<file path="src/rtl/rd_port_arbiter.sv">
// Round-robin read-port scheduler for the async FIFO. A grant covers one burst of up to MAX_BURST beats.
// Returned words appear 1 cycle after fifo_rd_en, tagged one-hot to their owner. An empty FIFO stalls the grant with no read.
module rd_port_arbiter #(
   parameter int DATA_SIZE = 8,
   parameter int NUM_REQ   = 4,
   parameter int MAX_BURST = 4
) (
   input  logic                 rd_clk,
   input  logic                 rd_rst_n,
   input  logic [NUM_REQ-1:0]   req,
   input  logic                 fifo_rd_empty,
   input  logic [DATA_SIZE-1:0] fifo_rd_data,
   output logic                 fifo_rd_en,
   output logic [NUM_REQ-1:0]   gnt,
   output logic [NUM_REQ-1:0]   rd_valid,
   output logic [DATA_SIZE-1:0] rd_data_out,
   output logic [3:0]           beat_cnt
);

   localparam int                 IDX_W     = (NUM_REQ > 1) ? $clog2(NUM_REQ) : 1;
   localparam logic [3:0]         BURST_MAX = 4'(MAX_BURST);
   localparam logic [IDX_W-1:0]   LAST_IDX  = IDX_W'(NUM_REQ - 1);
   localparam logic [NUM_REQ-1:0] ONE_HOT0  = NUM_REQ'(1);

   typedef enum logic {
      IDLE  = 1'b0,
      BURST = 1'b1
   } state_t;

   state_t             state;
   state_t             state_nxt;
   logic [IDX_W-1:0]   rr_last;
   logic [IDX_W-1:0]   rr_last_nxt;
   logic [IDX_W-1:0]   winner;
   logic               found;
   int                 scan_idx;
   logic [NUM_REQ-1:0] gnt_nxt;
   logic [3:0]         beat_nxt;
   logic               owner_req;

   // Scan starts just after the previous winner so a held request waits at most NUM_REQ-1 bursts.
   always_comb begin
      winner   = rr_last;
      found    = 1'b0;
      scan_idx = 0;
      for (int i = 1; i <= NUM_REQ; i++) begin
         scan_idx = int'(rr_last) + i;
         if (scan_idx >= NUM_REQ) begin
            scan_idx = scan_idx - NUM_REQ;
         end
         if (!found && req[IDX_W'(scan_idx)]) begin
            winner = IDX_W'(scan_idx);
            found  = 1'b1;
         end
      end
   end

   always_comb begin
      state_nxt   = state;
      gnt_nxt     = gnt;
      rr_last_nxt = rr_last;
      beat_nxt    = beat_cnt;
      fifo_rd_en  = 1'b0;
      owner_req   = |(req & gnt);
      case (state)
         IDLE: begin
            if (found) begin
               gnt_nxt     = ONE_HOT0 << winner;
               rr_last_nxt = winner;
               beat_nxt    = '0;
               state_nxt   = BURST;
            end
         end
         BURST: begin
            fifo_rd_en = rd_rst_n & owner_req & ~fifo_rd_empty & (beat_cnt < BURST_MAX);
            beat_nxt   = beat_cnt + 4'(fifo_rd_en);
            // beat_cnt keeps its final value through IDLE until the next grant clears it.
            if (!owner_req || (beat_nxt == BURST_MAX)) begin
               gnt_nxt   = '0;
               state_nxt = IDLE;
            end
         end
         default: begin
            state_nxt = IDLE;
         end
      endcase
   end

   always_ff @(posedge rd_clk) begin
      if (!rd_rst_n) begin
         state       <= IDLE;
         gnt         <= '0;
         rr_last     <= LAST_IDX;
         beat_cnt    <= '0;
         rd_valid    <= '0;
         rd_data_out <= '0;
      end else begin
         state    <= state_nxt;
         gnt      <= gnt_nxt;
         rr_last  <= rr_last_nxt;
         beat_cnt <= beat_nxt;
         rd_valid <= fifo_rd_en ? gnt : '0;
         if (fifo_rd_en) begin
            rd_data_out <= fifo_rd_data;
         end
      end
   end

endmodule

</file>
<file path="config.mk">
export PLATFORM = ihp-sg13g2
export DESIGN_NAME = rd_port_arbiter
export DESIGN_NICKNAME = d
export VERILOG_FILES = /design/src/rtl/rd_port_arbiter.sv
export SDC_FILE = /design/constraint.sdc
export NUM_CORES = 1
export LEC_CHECK = 0
export BUFFER_PORTS_ARGS = -buffer_cell sg13g2_buf_2
export CAP_MARGIN = 30
export CORE_ASPECT_RATIO = 0.9
export CORE_MARGIN = 24
export CORE_UTILIZATION = 47
export CTS_CLUSTER_SIZE = 8
export DETAILED_ROUTE_END_ITERATION = 12
export PLACE_DENSITY = 0.75
export SYNTH_ARGS = -nofsm -noshare
export SYNTH_HDL_FRONTEND = slang
export SYNTH_SLANG_ARGS = --single-unit
export TNS_END_PERCENT = 100
</file>
<file path="constraint.sdc">
create_clock -name rd_clk -period 1.1 [get_ports rd_clk]
set_input_delay 0.22 -clock rd_clk [delete_from_list [all_inputs] [get_ports rd_clk]]
set_output_delay 0.22 -clock rd_clk [all_outputs]
set_load 0.02 [all_outputs]
</file>
# Word level (Yosys, flattened, before mapping)
# Cells that the tools add are included.
# Widths: inputs -> output; s select.
# op_classes
addsub	9
shifts	1
n_eq_ne	3
magnitude_cmp	9
muxes	33
reduce_logical	12
n_bitwise	6
# ops
operator	n
$lt 2x4->1 const B	4
$mux 2	8
$pmux 4 s2	2
$mux 1	15
$mux 4	3
$ge 3x3->1 const B	3
$bmux 1 s2	4
$sub 2x1->2 const B	4
$add 2x2->3 const B	2
$reduce_and 2->1	3
$add 2x3->4 const B	1
$add 4x1->4	1
$and 4x4->4	1
$eq 4x3->1 const B	1
$ge 4x3->1 const B	1
$logic_not 1->1	4
$lt 4x3->1 const B	1
$reduce_or 4->1	1
$shl 1x2->4 const A	1
$add 2x1->3 const B	1
$and 1x1->1	3
$logic_and 1x1->1	3
$ne 2x1->1 const B	1
$ne 2x2->1 const B	1
3 further kinds	4
# word_totals
ff_bits	23
word_cells	79
output_inout_bits	21

# Depth between registers and ports, before layout
# Gate-level depths: netlist of run 1.
# depth
ltp_word	19
mapped_depth	7
ltp_nobuf	5

# Least setup slack after synthesis of run 1
# Ideal clock, no wire load.
# synth_timing
path_kind	reg-to-reg
startpoint	register beat_cnt[3]
endpoint	register rd_data_out[5]
arrival_ns	0.980
path_stages_with_launch	7
period_less_slack_ns	1.097
required_ns	0.983
setup_time_ns	0.117
path_slack_ns	0.003
path_cell_list	dfrbpq_1 -> nor4_2 -> and3_1 -> buf_8 -> buf_16 -> mux2_1 -> and2_1
# synth_between
elab_chain_cells	3
# synth_lines
element	line_no	source
start, declared	17	output logic [3:0] beat_cnt
start signal, assigned	101	beat_cnt <= beat_nxt;
$lt 4x3->1	75	fifo_rd_en = rd_rst_n & owner_req & ~fifo_rd_empty & (beat_cnt < BURST_MAX);
$and 1x1->1	75	
$mux 1	65	case (state)
named net fifo_rd_en	13	output logic fifo_rd_en,
end signal, assigned	104	rd_data_out <= fifo_rd_data;
end, declared	16	output logic [DATA_SIZE-1:0] rd_data_out,
# The timed path passes the listed nets, and every way through them passes these cells.
# A chain may end at the register's enable or synchronous reset.

# Worst setup path after layout of run 1
# layout_timing
startpoint	register beat_cnt[3]
endpoint	output fifo_rd_en
# layout_between
elab_chain_cells	3
# layout_lines
element	line_no
$lt 4x3->1	75
$and 1x1->1	75
$mux 1	65
end, declared	13
# No other way between the ends.

==> flow_summary_export.csv, run 1 <==
group,metric,value,unit
clock_tree,cts_root_buffer,"buf_4",
placement,gp_congestion,0.5253,
grt,grt_max_degree,9,
timing,finClkSkew,0.005393,ns
floorplanning,initial_core_util,49.61,%
placement,placed_cells,178,
routing,final_antenna_net_count,0,
outcome,outcome,"finished clean",
hold_path,hold_end,"rr_last[0]",
grt,antenna_found_initial,0,
grt,grt_pass1_wl,6.631,mm
routing,post-route-drc-count,0,
finish,area_growth_syn_to_layout,29.16,%
routing,drt_pass1_iterations,5,
flow_run,max-cap-violations,0,
hold_path,hold_path_class,"primary input to flop",
worst_setup_path,r2r-end,"rd_data_out[3]",
pwr,irDropWorstVdd,3786,µV
clock_tree,hold_buffers,0,
pwr,switching_share,16.88,%
routing,wl_metal2,2.241,mm
placement,hpwlAfterDp,3.345,mm
worst_setup_path,crit_path_start_kind,"flop",
yosys,synth_top_flop_cell,"dfrbpq_1",
grt,use_metal4,0,%
timing,worst_slew_pin_slew,0.1884,ns
pwr,p_leak,109.0,nW
routing,vias_per_cell,5.129,
finish,stdcell_count,186,
grt,grt_pass1_vias,1042,
timing,min_period,1.056,ns
clock_tree,cts_tree,"done",
timing,max_freq,947.4,MHz
routing,wl_metal3,1.753,mm
clock_tree,clk_pin_slew_worst_paths,0.05,ns
floorplanning,die_w,118.5,µm
yosys,yosysUniqueCellTypes,26,
hold_path,min_path_cells,3,
yosys,synth-seq-area-share,53.58,%
worst_setup_path,cp_max_fo,3,
timing,drv_fanout,0,
routing,wl_per_cell,21.84,µm
pwr,p_clk_share,20.3,%
placement,portBuffers,35,
hold_path,hold_start,"rd_rst_n",
timing,setup_violations,0,
clock_tree,h-tree-depth,2,
pwr,seq_power_share,69.3,%
worst_setup_path,regToRegSetupSlack,0.05,ns
pwr,intPower,0.001412,W
finish,final_common_cell,"buf_2",
finish,fillers,227,
worst_setup_path,rr_startpoint,"beat_cnt[3]",
routing,wl_metal4,68,µm
clock_tree,clock_path_buffers,2,
grt,track_usage,4.600,%
timing,rsz0062_at_grt,"yes",
routing,first_iter_violations,67,
timing,relSlewSlack,92.49,%
worst_setup_path,cp.required,0.88,ns
pwr,p_comb_share,10.3,%
clock_tree,clkSinkCount,23,
grt,grt_use_metal3,7.139,%
yosys,ys_ff_latch,23,
worst_setup_path,arrival,0.84,ns
pwr,p_switching,0.0002868,W
worst_setup_path,rr_worst_depth,6,
worst_setup_path,crit_type,"flop to output port",
floorplanning,die_h,111.5,µm
timing,tns,0,ns
finish,final_cell_mix,"39 x buf_2, 23 x tiehi, 22 x dfrbpq_1, 14 x and2_1",
finish,drive_above_1_share,26.88,%
finish,final_nets,202,
floorplanning,rows,16,
pwr,p_per_area,625.6,nW/µm²
yosys,syn_area_per_cell,18.78,µm²
grt,busiest_layer,"Metal2",
floorplanning,n_tap_cell,0,
yosys,synthCells,112,
yosys,ys_warn_count,1,
floorplanning,ios,36,
grt,overflow,0,
routing,drt-total-wl,4.063,mm
floorplanning,die_area,13210,µm²
clock_tree,cts_buffers,5,
finish,antenna_cells,0,
timing,hold_viol,0,
timing,fin_crit_sh,95.96,%
timing,maxSlewViolCount,0,
clock_tree,clk_latency,0.19,ns
yosys,synth_area,2103,µm²
routing,dr_total_vias,954,
floorplanning,core-area,4238,µm²
grt,grt_use_metal2,11.83,%
worst_setup_path,critPathCaptureType,"output port",
cells by family after synthesis:
group | count (synthesis) | synth area share, %
AO/OA/AOI/OAI | 22 | 10.35
buffers and inverters | 8 | 5.350
flip-flops | 23 | 53.58
multiplexers | 9 | 7.766
other | 1 | 0.3451
AND/OR/NAND/NOR | 49 | 22.61
metal layers:
layer	part of all wire, %	vias up
Metal5	0	-
Metal4	1.7	0
Metal3	43	10
Metal2	55	411
Metal1	-	533
critical path, cell delays in order (launching register included):
cell      delay (ns)
dfrbpq_2        0.20
nor4_2          0.14
and3_2          0.19
buf_4           0.11
area by class of cell:
cell class | instances | area [µm²] | area share, %
sequential | 23 | 1129 | 41.55
multi-input combinational | 80 | 856.4 | 31.53
timing repair buffer | 51 | 464.5 | 17.10
tie | 23 | 166.9 | 6.146
clock buffer | 5 | 72.58 | 2.672
inverter | 3 | 21.77 | 0.8016
clock inverter | 1 | 5.443 | 0.2004
state kept, by name (all words and copies together) (netlist names):
signal,count
rd_data_out,8
gnt,4
rd_valid,4
beat_cnt,4
state,1
rr_last,2
per-stage QoR:
step	instance area [µm²]	worst slack, ns	utilization (%)	power, W	hold WS (ns)
global route	2716	-0.02648	64.08	0.001776	0.2792
detailed placement	2615	0.004706	61.69	0.001365	0.3024
finish	2716	0.04442	64.08	0.001699	0.2796
global placement	2615	0.02062	61.69	0.001360	0.3017
floorplan	2263	0.003355	-	0.001299	0.3155
CTS	2705	0.002653	63.83	0.001716	0.2763
power groups by stage:
| stage | sequential (W) | clock, W | combinational [W] |
|---|---|---|---|
| floorplan | 0.00120 | 0 | 0.0000992 |
| global placement | 0.00119 | 0 | 0.000168 |
| detailed placement | 0.00119 | 0 | 0.000172 |
| CTS | 0.00118 | 0.000364 | 0.000174 |
| global route | 0.00118 | 0.000400 | 0.000195 |
| finish | 0.00118 | 0.000346 | 0.000175 |
repair_timing:
action	CTS	global route
pin swaps	2	2
setup buffers	2	1
setup endpoints to repair	1	11
resized for setup	3	2
worst max-delay path by stage:
stage                     start        endpoint  depth (start not counted)
floorplan           beat_cnt[3]  rd_data_out[5]                          6
global placement       rd_rst_n  rd_data_out[4]                          7
detailed placement     rd_rst_n  rd_data_out[5]                          7
CTS                 beat_cnt[3]      fifo_rd_en                          3
global route        beat_cnt[3]      fifo_rd_en                          3
finish              beat_cnt[3]      fifo_rd_en                          3
synth_stat cells (all sizes together) (2+ instances only):
cell	instances	area, µm²
and3	3	38.10
nand2	4	29.03
or4	4	58.06
nor3	2	18.14
mux2	9	163.3
and2	14	127.0
nor2	7	50.80
a22oi	3	32.55
dfrbpq	23	1127
buf	5	90.72
nor2b	4	36.29
nor4	2	32.66
inv	3	21.77
nand2b	4	36.29
a21oi	6	54.43
nand3	3	27.22
o21ai	10	90.72
a21o	2	25.40
(Power assumes the default switching activity.)
==> run 2, diff against run 1 <==
==> config.mk (replaced) <==
export PLATFORM = ihp-sg13g2
export DESIGN_NAME = rd_port_arbiter
export DESIGN_NICKNAME = d
export VERILOG_FILES = /design/src/rtl/rd_port_arbiter.sv
export SDC_FILE = /design/constraint.sdc
export NUM_CORES = 1
export LEC_CHECK = 0
export CAP_MARGIN = 30
export CORE_MARGIN = 24
export CORE_UTILIZATION = 50
export CTS_CLUSTER_SIZE = 8
export DETAILED_ROUTE_END_ITERATION = 12
export DONT_BUFFER_PORTS = 1
export HOLD_SLACK_MARGIN = 0.15
export PLACE_DENSITY = 0.68
export SYNTH_ARGS = -nofsm -noshare
export SYNTH_HDL_FRONTEND = slang
export SYNTH_SLANG_ARGS = --single-unit
export TNS_END_PERCENT = 100
==> run 2 against run 1 <==
Compared with the run above: the flow now finishes with violations (negative setup slack); global-route usage is 0.056 points higher; worst hold slack worse by 0.050 ns; clock power down 24%; sequential power hardly changed; count of clock-buffer cells in the layout is the same; worst setup slack lost 0.052 ns; clock skew up 0.0070 ns; non-clock buffer count down 25; final cell count decreased by 13%; total power shrank 5.8%; largest power group unchanged; highest routed layer unchanged.
==> flow_summary_export.csv, run 2 (synthesis gave the netlist of run 1 again) <==
group,metric,value,unit
timing,min_period,1.107,ns
worst_setup_path,critical_path.cell_chain,"nor4_2 > and3_2 > buf_8 > buf_16",
placement,gp_congestion,0.5394,
worst_setup_path,arrival,0.89,ns
timing,worst_slew_pin_slew,0.2052,ns
routing,drt_pass1_iterations,3,
clock_tree,cts_tree,"done",
pwr,p_per_area,631.7,nW/µm²
worst_setup_path,r2r-end,"rd_data_out[6]",
finish,final_common_cell,"tiehi",
timing,relSlewSlack,91.82,%
floorplanning,die_w,112.9,µm
worst_setup_path,regToRegSetupSlack,0.03,ns
timing,hold_viol,0,
hold_path,min_path_cells,2,
placement,preCtsSetupSlack,0.02521,ns
finish,antenna_cells,0,
outcome,violations,"negative setup slack",
floorplanning,rows,16,
routing,post-route-drc-count,0,
clock_tree,cts_buffers,5,
timing,finClkSkew,0.01242,ns
timing,fin_crit_sh,100.7,%
worst_setup_path,crit_family,"simple AND/OR/NAND/NOR gates",
timing,setup_violations,1,
floorplanning,n_tap_cell,0,
routing,drt-total-wl,4.178,mm
routing,first_iter_violations,65,
finish,utilization,64.68,%
hold_path,hold_path_class,"primary input to flop",
pwr,irDropWorstVdd,3359,µV
worst_setup_path,crit_path_start_kind,"flop",
clock_tree,cts_root_buffer,"buf_2",
finish,final_cell_mix,"23 x tiehi, 18 x buf_1, 17 x dfrbpq_1, 14 x and2_1, 10 x o21ai_1",
finish,largest_reg_flops,8,
hold_path,hold_end,"rd_data_out[4]",
flow_run,max-cap-violations,0,
worst_setup_path,worst-path-buf-inv,2,
floorplanning,core-area,3919,µm²
finish,final_nets,177,
grt,antenna_found_initial,0,
grt,track_usage,4.655,%
finish,regMostFlops,"rd_data_out",
clock_tree,clk_latency,0.19,ns
clock_tree,clk_pin_slew_worst_paths,0.06,ns
worst_setup_path,slowest_delay,0.20,ns
outcome,outcome,"finished with violations",
finish,drive_above_1_share,14.29,%
placement,dpl_cell_area,2315,µm²
worst_setup_path,cp_max_fo,5,
timing,fin_ws,-0.007424,ns
floorplanning,initial_core_util,53.66,%
worst_setup_path,rr_startpoint,"beat_cnt[2]",
routing,wl_per_cell,25.95,µm
finish,area_growth_syn_to_layout,20.54,%
grt,grt_pass1_wl,6.480,mm
worst_setup_path,cp.required,0.88,ns
placement,portBuffers,0,
timing,maxSlewViolCount,0,
routing,dr_total_vias,867,
clock_tree,h-tree-depth,2,
timing,rsz0062_at_grt,"yes",
worst_setup_path,crit_type,"flop to output port",
grt,grt_max_degree,12,
timing,drv_fanout,0,
pwr,p_leak,99.16,nW
clock_tree,clkSinkCount,23,
worst_setup_path,rr_worst_depth,6,
clock_tree,clock_path_buffers,2,
grt,grt_pass1_vias,920,
pwr,fin_total_pwr,0.001601,W
grt,overflow,0,
timing,max_freq,903.0,MHz
routing,final_antenna_net_count,0,
floorplanning,die_area,12740,µm²
routing,vias_per_cell,5.385,
floorplanning,ios,36,
hold_path,hold_start,"fifo_rd_data[4]",
placement,hpwlAfterDp,3.292,mm
worst_setup_path,critPathCaptureType,"output port",
finish,fin_area,2535,µm²
floorplanning,die_h,112.9,µm
worst_setup_path,critPathSlowestCell,"dfrbpq_2",
## run 2: cell count changes in the layout (fill, tap and decap cells not counted), sizes merged
cell         change
buf             -26
dlygate4sd3      +1
## run 2: how the worst max path moves through the flow
stage	from	to	slack (ns)	depth (start not counted)
after floorplan	beat_cnt[3]	rd_data_out[5]	0.003	6
after CTS	beat_cnt[2]	fifo_rd_en	-0.0009	4
after global placement	req[0]	fifo_rd_en	0.08	5
after detailed placement	rd_rst_n	rd_data_out[6]	0.03	6
after global routing	beat_cnt[2]	fifo_rd_en	-0.08	4
final	beat_cnt[2]	fifo_rd_en	-0.007	4
## run 2: power breakdown
| part | total [W] | internal (W) | switching [W] |
|---|---|---|---|
| Clock | 0.000263 | 0.0000939 | 0.000169 |
| Combinational | 0.000165 | 0.0000723 | 0.0000927 |
| Sequential | 0.00117 | 0.00116 | 0.0000169 |
| Total | 0.00160 | 0.00132 | 0.000279 |
## run 2: cell type report
type / count / area, µm²
Fill cell: 202 / 1384
Timing Repair Buffer: 26 / 290.3
Clock buffer: 5 / 45.36
Clock inverter: 1 / 5.443
Sequential cell: 23 / 1138
Tie cell: 23 / 166.9
Inverter: 3 / 21.77
Multi-Input combinational cell: 80 / 867.3
## run 2: metrics by stage
stage | hold slack (ns) | setup TNS, ns | instances
6_report | 0.2298 | -0.007424 | 161
5_1_grt | 0.2095 | -0.2483 | 161
4_1_cts | 0.2178 | -0.0009493 | 161
3_5_place_dp | 0.3104 | 0 | 146
3_3_place_gp | 0.3025 | 0 | 146
2_1_floorplan | 0.3155 | 0 | 134
## run 2: routing by layer
metal | GRT usage [%] | part of all wire (%) | wire [µm] | vias to the layer above
Metal4 | 0 | 0.89 | 37 | 0
Metal3 | 6.989 | 42 | 1769 | 12
Metal5 | 0 | 0 | 0 | -
Metal2 | 12.26 | 57 | 2371 | 370
Metal1 | - | - | - | 485
## run 2: timing repair
item / 4_1_cts / 5_1_grt
pin swaps: 5 / 9
endpoints found under the hold margin: 11 / 0
hold buffers: 1 / 0
setup buffers: 8 / 1
endpoints found under the setup margin: 1 / 17
gates resized for setup: 9 / 9
==> run 3, diff against run 2 <==
--- a/config.mk
+++ b/config.mk
@@ -12,6 +12,7 @@
 export DETAILED_ROUTE_END_ITERATION = 12
 export DONT_BUFFER_PORTS = 1
 export HOLD_SLACK_MARGIN = 0.15
+export MAX_ROUTING_LAYER = Metal4
 export PLACE_DENSITY = 0.68
 export SYNTH_ARGS = -nofsm -noshare
 export SYNTH_HDL_FRONTEND = slang
==> run 3 against run 2 <==
Compared with the run above: largest cell class unchanged; worst hold slack got worse by 0.0017 ns; fmax is 0.10% lower; core utilization unchanged; critical endpoint unchanged; non-clock buffer count is the same; die area stayed put; routed wire length about the same; worst setup slack lost 0.0012 ns; register-to-register slack about the same; the run still ends with negative setup slack unresolved.
==> flow_summary_export.csv, run 3 (synthesis gave the netlist of run 1 again) <==
group,metric,value,unit
outcome,outcome,"finished with violations",
outcome,violations,"negative setup slack",
timing,worst_slew_pin_slew,0.2119,ns
grt,track_usage,6.482,%
routing,drt-total-wl,4.174,mm
routing,wl_per_cell,25.93,µm
worst_setup_path,critPathCaptureType,"output port",
clock_tree,clk_latency,0.20,ns
worst_setup_path,arrival,0.89,ns
clock_tree,clock_path_buffers,2,
routing,wl_metal4,40,µm
worst_setup_path,crit_family,"simple AND/OR/NAND/NOR gates",
grt,overflow,0,
routing,wl_metal2,2.352,mm
worst_setup_path,r2r-end,"rd_data_out[6]",
clock_tree,cts_buffers,5,
finish,final_nets,177,
worst_setup_path,crit_path_start_kind,"flop",
routing,first_iter_violations,58,
timing,hold_ws,0.2281,ns
timing,rsz0062_at_grt,"yes",
hold_path,hold_path_class,"primary input to flop",
pwr,p_leak,99.16,nW
worst_setup_path,cp.required,0.88,ns
floorplanning,rows,16,
floorplanning,initial_core_util,53.66,%
flow_run,max-cap-violations,0,
worst_setup_path,cp.depth,4,
worst_setup_path,critical_path.cell_chain,"nor4_2 > and3_2 > buf_8 > buf_16",
floorplanning,die_area,12740,µm²
clock_tree,h-tree-depth,2,
floorplanning,core-area,3919,µm²
timing,relSlewSlack,91.55,%
worst_setup_path,regToRegSetupSlack,0.03,ns
floorplanning,ios,36,
timing,max_freq,902.1,MHz
routing,drt_pass1_iterations,4,
worst_setup_path,crit_start,"beat_cnt[2]",
timing,maxSlewViolCount,0,
finish,regMostFlops,"rd_data_out",
grt,grt_max_degree,12,
finish,antenna_cells,0,
floorplanning,die_w,112.9,µm
grt,grt_pass1_wl,6.501,mm
floorplanning,die_h,112.9,µm
finish,final_cell_mix,"23 x tiehi, 18 x buf_1, 17 x dfrbpq_1, 14 x and2_1, 10 x o21ai_1",
pwr,irDropWorstVdd,3376,µV
finish,area_growth_syn_to_layout,20.54,%
worst_setup_path,worst-path-buf-inv,2,
placement,portBuffers,0,
timing,min_period,1.109,ns
clock_tree,cts_root_buffer,"buf_2",
routing,dr_total_vias,872,
clock_tree,clkSinkCount,23,
routing,final_antenna_net_count,0,
clock_tree,cts_tree,"done",
finish,largest_reg_flops,8,
timing,fin_ws,-0.008581,ns
worst_setup_path,endpoint,"fifo_rd_en",
routing,wl_metal3,1.782,mm
placement,hpwlAfterDp,3.292,mm
routing,vias_per_cell,5.416,
timing,setup_violations,1,
pwr,p_per_area,631.8,nW/µm²
worst_setup_path,slowest_delay,0.20,ns
finish,utilization,64.68,%
routing,post-route-drc-count,0,
timing,fin_crit_sh,100.8,%
worst_setup_path,cp_max_fo,5,
timing,hold_viol,0,
worst_setup_path,critPathSlowestCell,"dfrbpq_2",
worst_setup_path,crit_type,"flop to output port",
worst_setup_path,rr_worst_depth,6,
timing,finClkSkew,0.01279,ns
placement,gp_congestion,0.6491,
finish,final_common_cell,"tiehi",
worst_setup_path,rr_startpoint,"beat_cnt[2]",
floorplanning,n_tap_cell,0,
clock_tree,clk_pin_slew_worst_paths,0.06,ns
timing,drv_fanout,0,
finish,drive_above_1_share,14.29,%
grt,grt_pass1_vias,930,
grt,antenna_found_initial,0,
==> run 3: cell counts in the layout (fill, tap and decap cells not counted) <==
Identical to the previous run, type by type.
==> run 3: metal layers <==
layer / vias up / part of all wire [%] / global-route usage, %
Metal1: 485 / - / -
Metal2: 374 / 56 / 12.30
Metal3: 13 / 43 / 6.989
Metal4: 0 / 0.96 / 0
Metal5: - / 0 / -
==> run 3: per-stage QoR <==
| stage | total power [W] | TNS (ns) | setup slack [ns] | area, µm² | std cells |
|---|---|---|---|---|---|
| 2_1_floorplan | 0.001299 | 0 | 0.003355 | 2263 | 134 |
| 3_3_place_gp | 0.001326 | 0 | 0.07790 | 2315 | 146 |
| 3_5_place_dp | 0.001331 | 0 | 0.02521 | 2315 | 146 |
| 4_1_cts | 0.001600 | -0.0009493 | -0.0009493 | 2502 | 161 |
| 5_1_grt | 0.001662 | -0.2508 | -0.07519 | 2535 | 161 |
| 6_report | 0.001601 | -0.008581 | -0.008581 | 2535 | 161 |
==> run 3: final cells by class <==
cell class / count / area (µm²)
tie: 23 / 166.9
inverter: 3 / 21.77
clock inverter: 1 / 5.443
fill: 202 / 1384
multi-input combinational: 80 / 867.3
timing repair buffer: 26 / 290.3
sequential: 23 / 1138
clock buffer: 5 / 45.36
==> run 3: power breakdown <==
group / switching [W] / total [W] / internal [W]
Combinational: 0.0000927 / 0.000165 / 0.0000723
Sequential: 0.0000171 / 0.00117 / 0.00116
Clock: 0.000169 / 0.000263 / 0.0000939
Total: 0.000279 / 0.00160 / 0.00132
==> run 3: what timing repair did <==
item	4_1_cts	5_1_grt
pin swaps	5	9
resized for setup	9	9
hold endpoints to repair	11	0
endpoints found under the setup margin	1	17
setup buffers	8	1
hold buffers	1	0
==> run 3: worst min path at each step <==
stage,start,to,depth (start not counted)
2_1_floorplan,rd_rst_n,beat_cnt[3],1
3_3_place_gp,rd_rst_n,rr_last[0],1
3_5_place_dp,rd_rst_n,rr_last[0],1
4_1_cts,fifo_rd_data[3],rd_data_out[3],2
5_1_grt,fifo_rd_data[3],rd_data_out[3],2
6_report,fifo_rd_data[2],rd_data_out[2],2
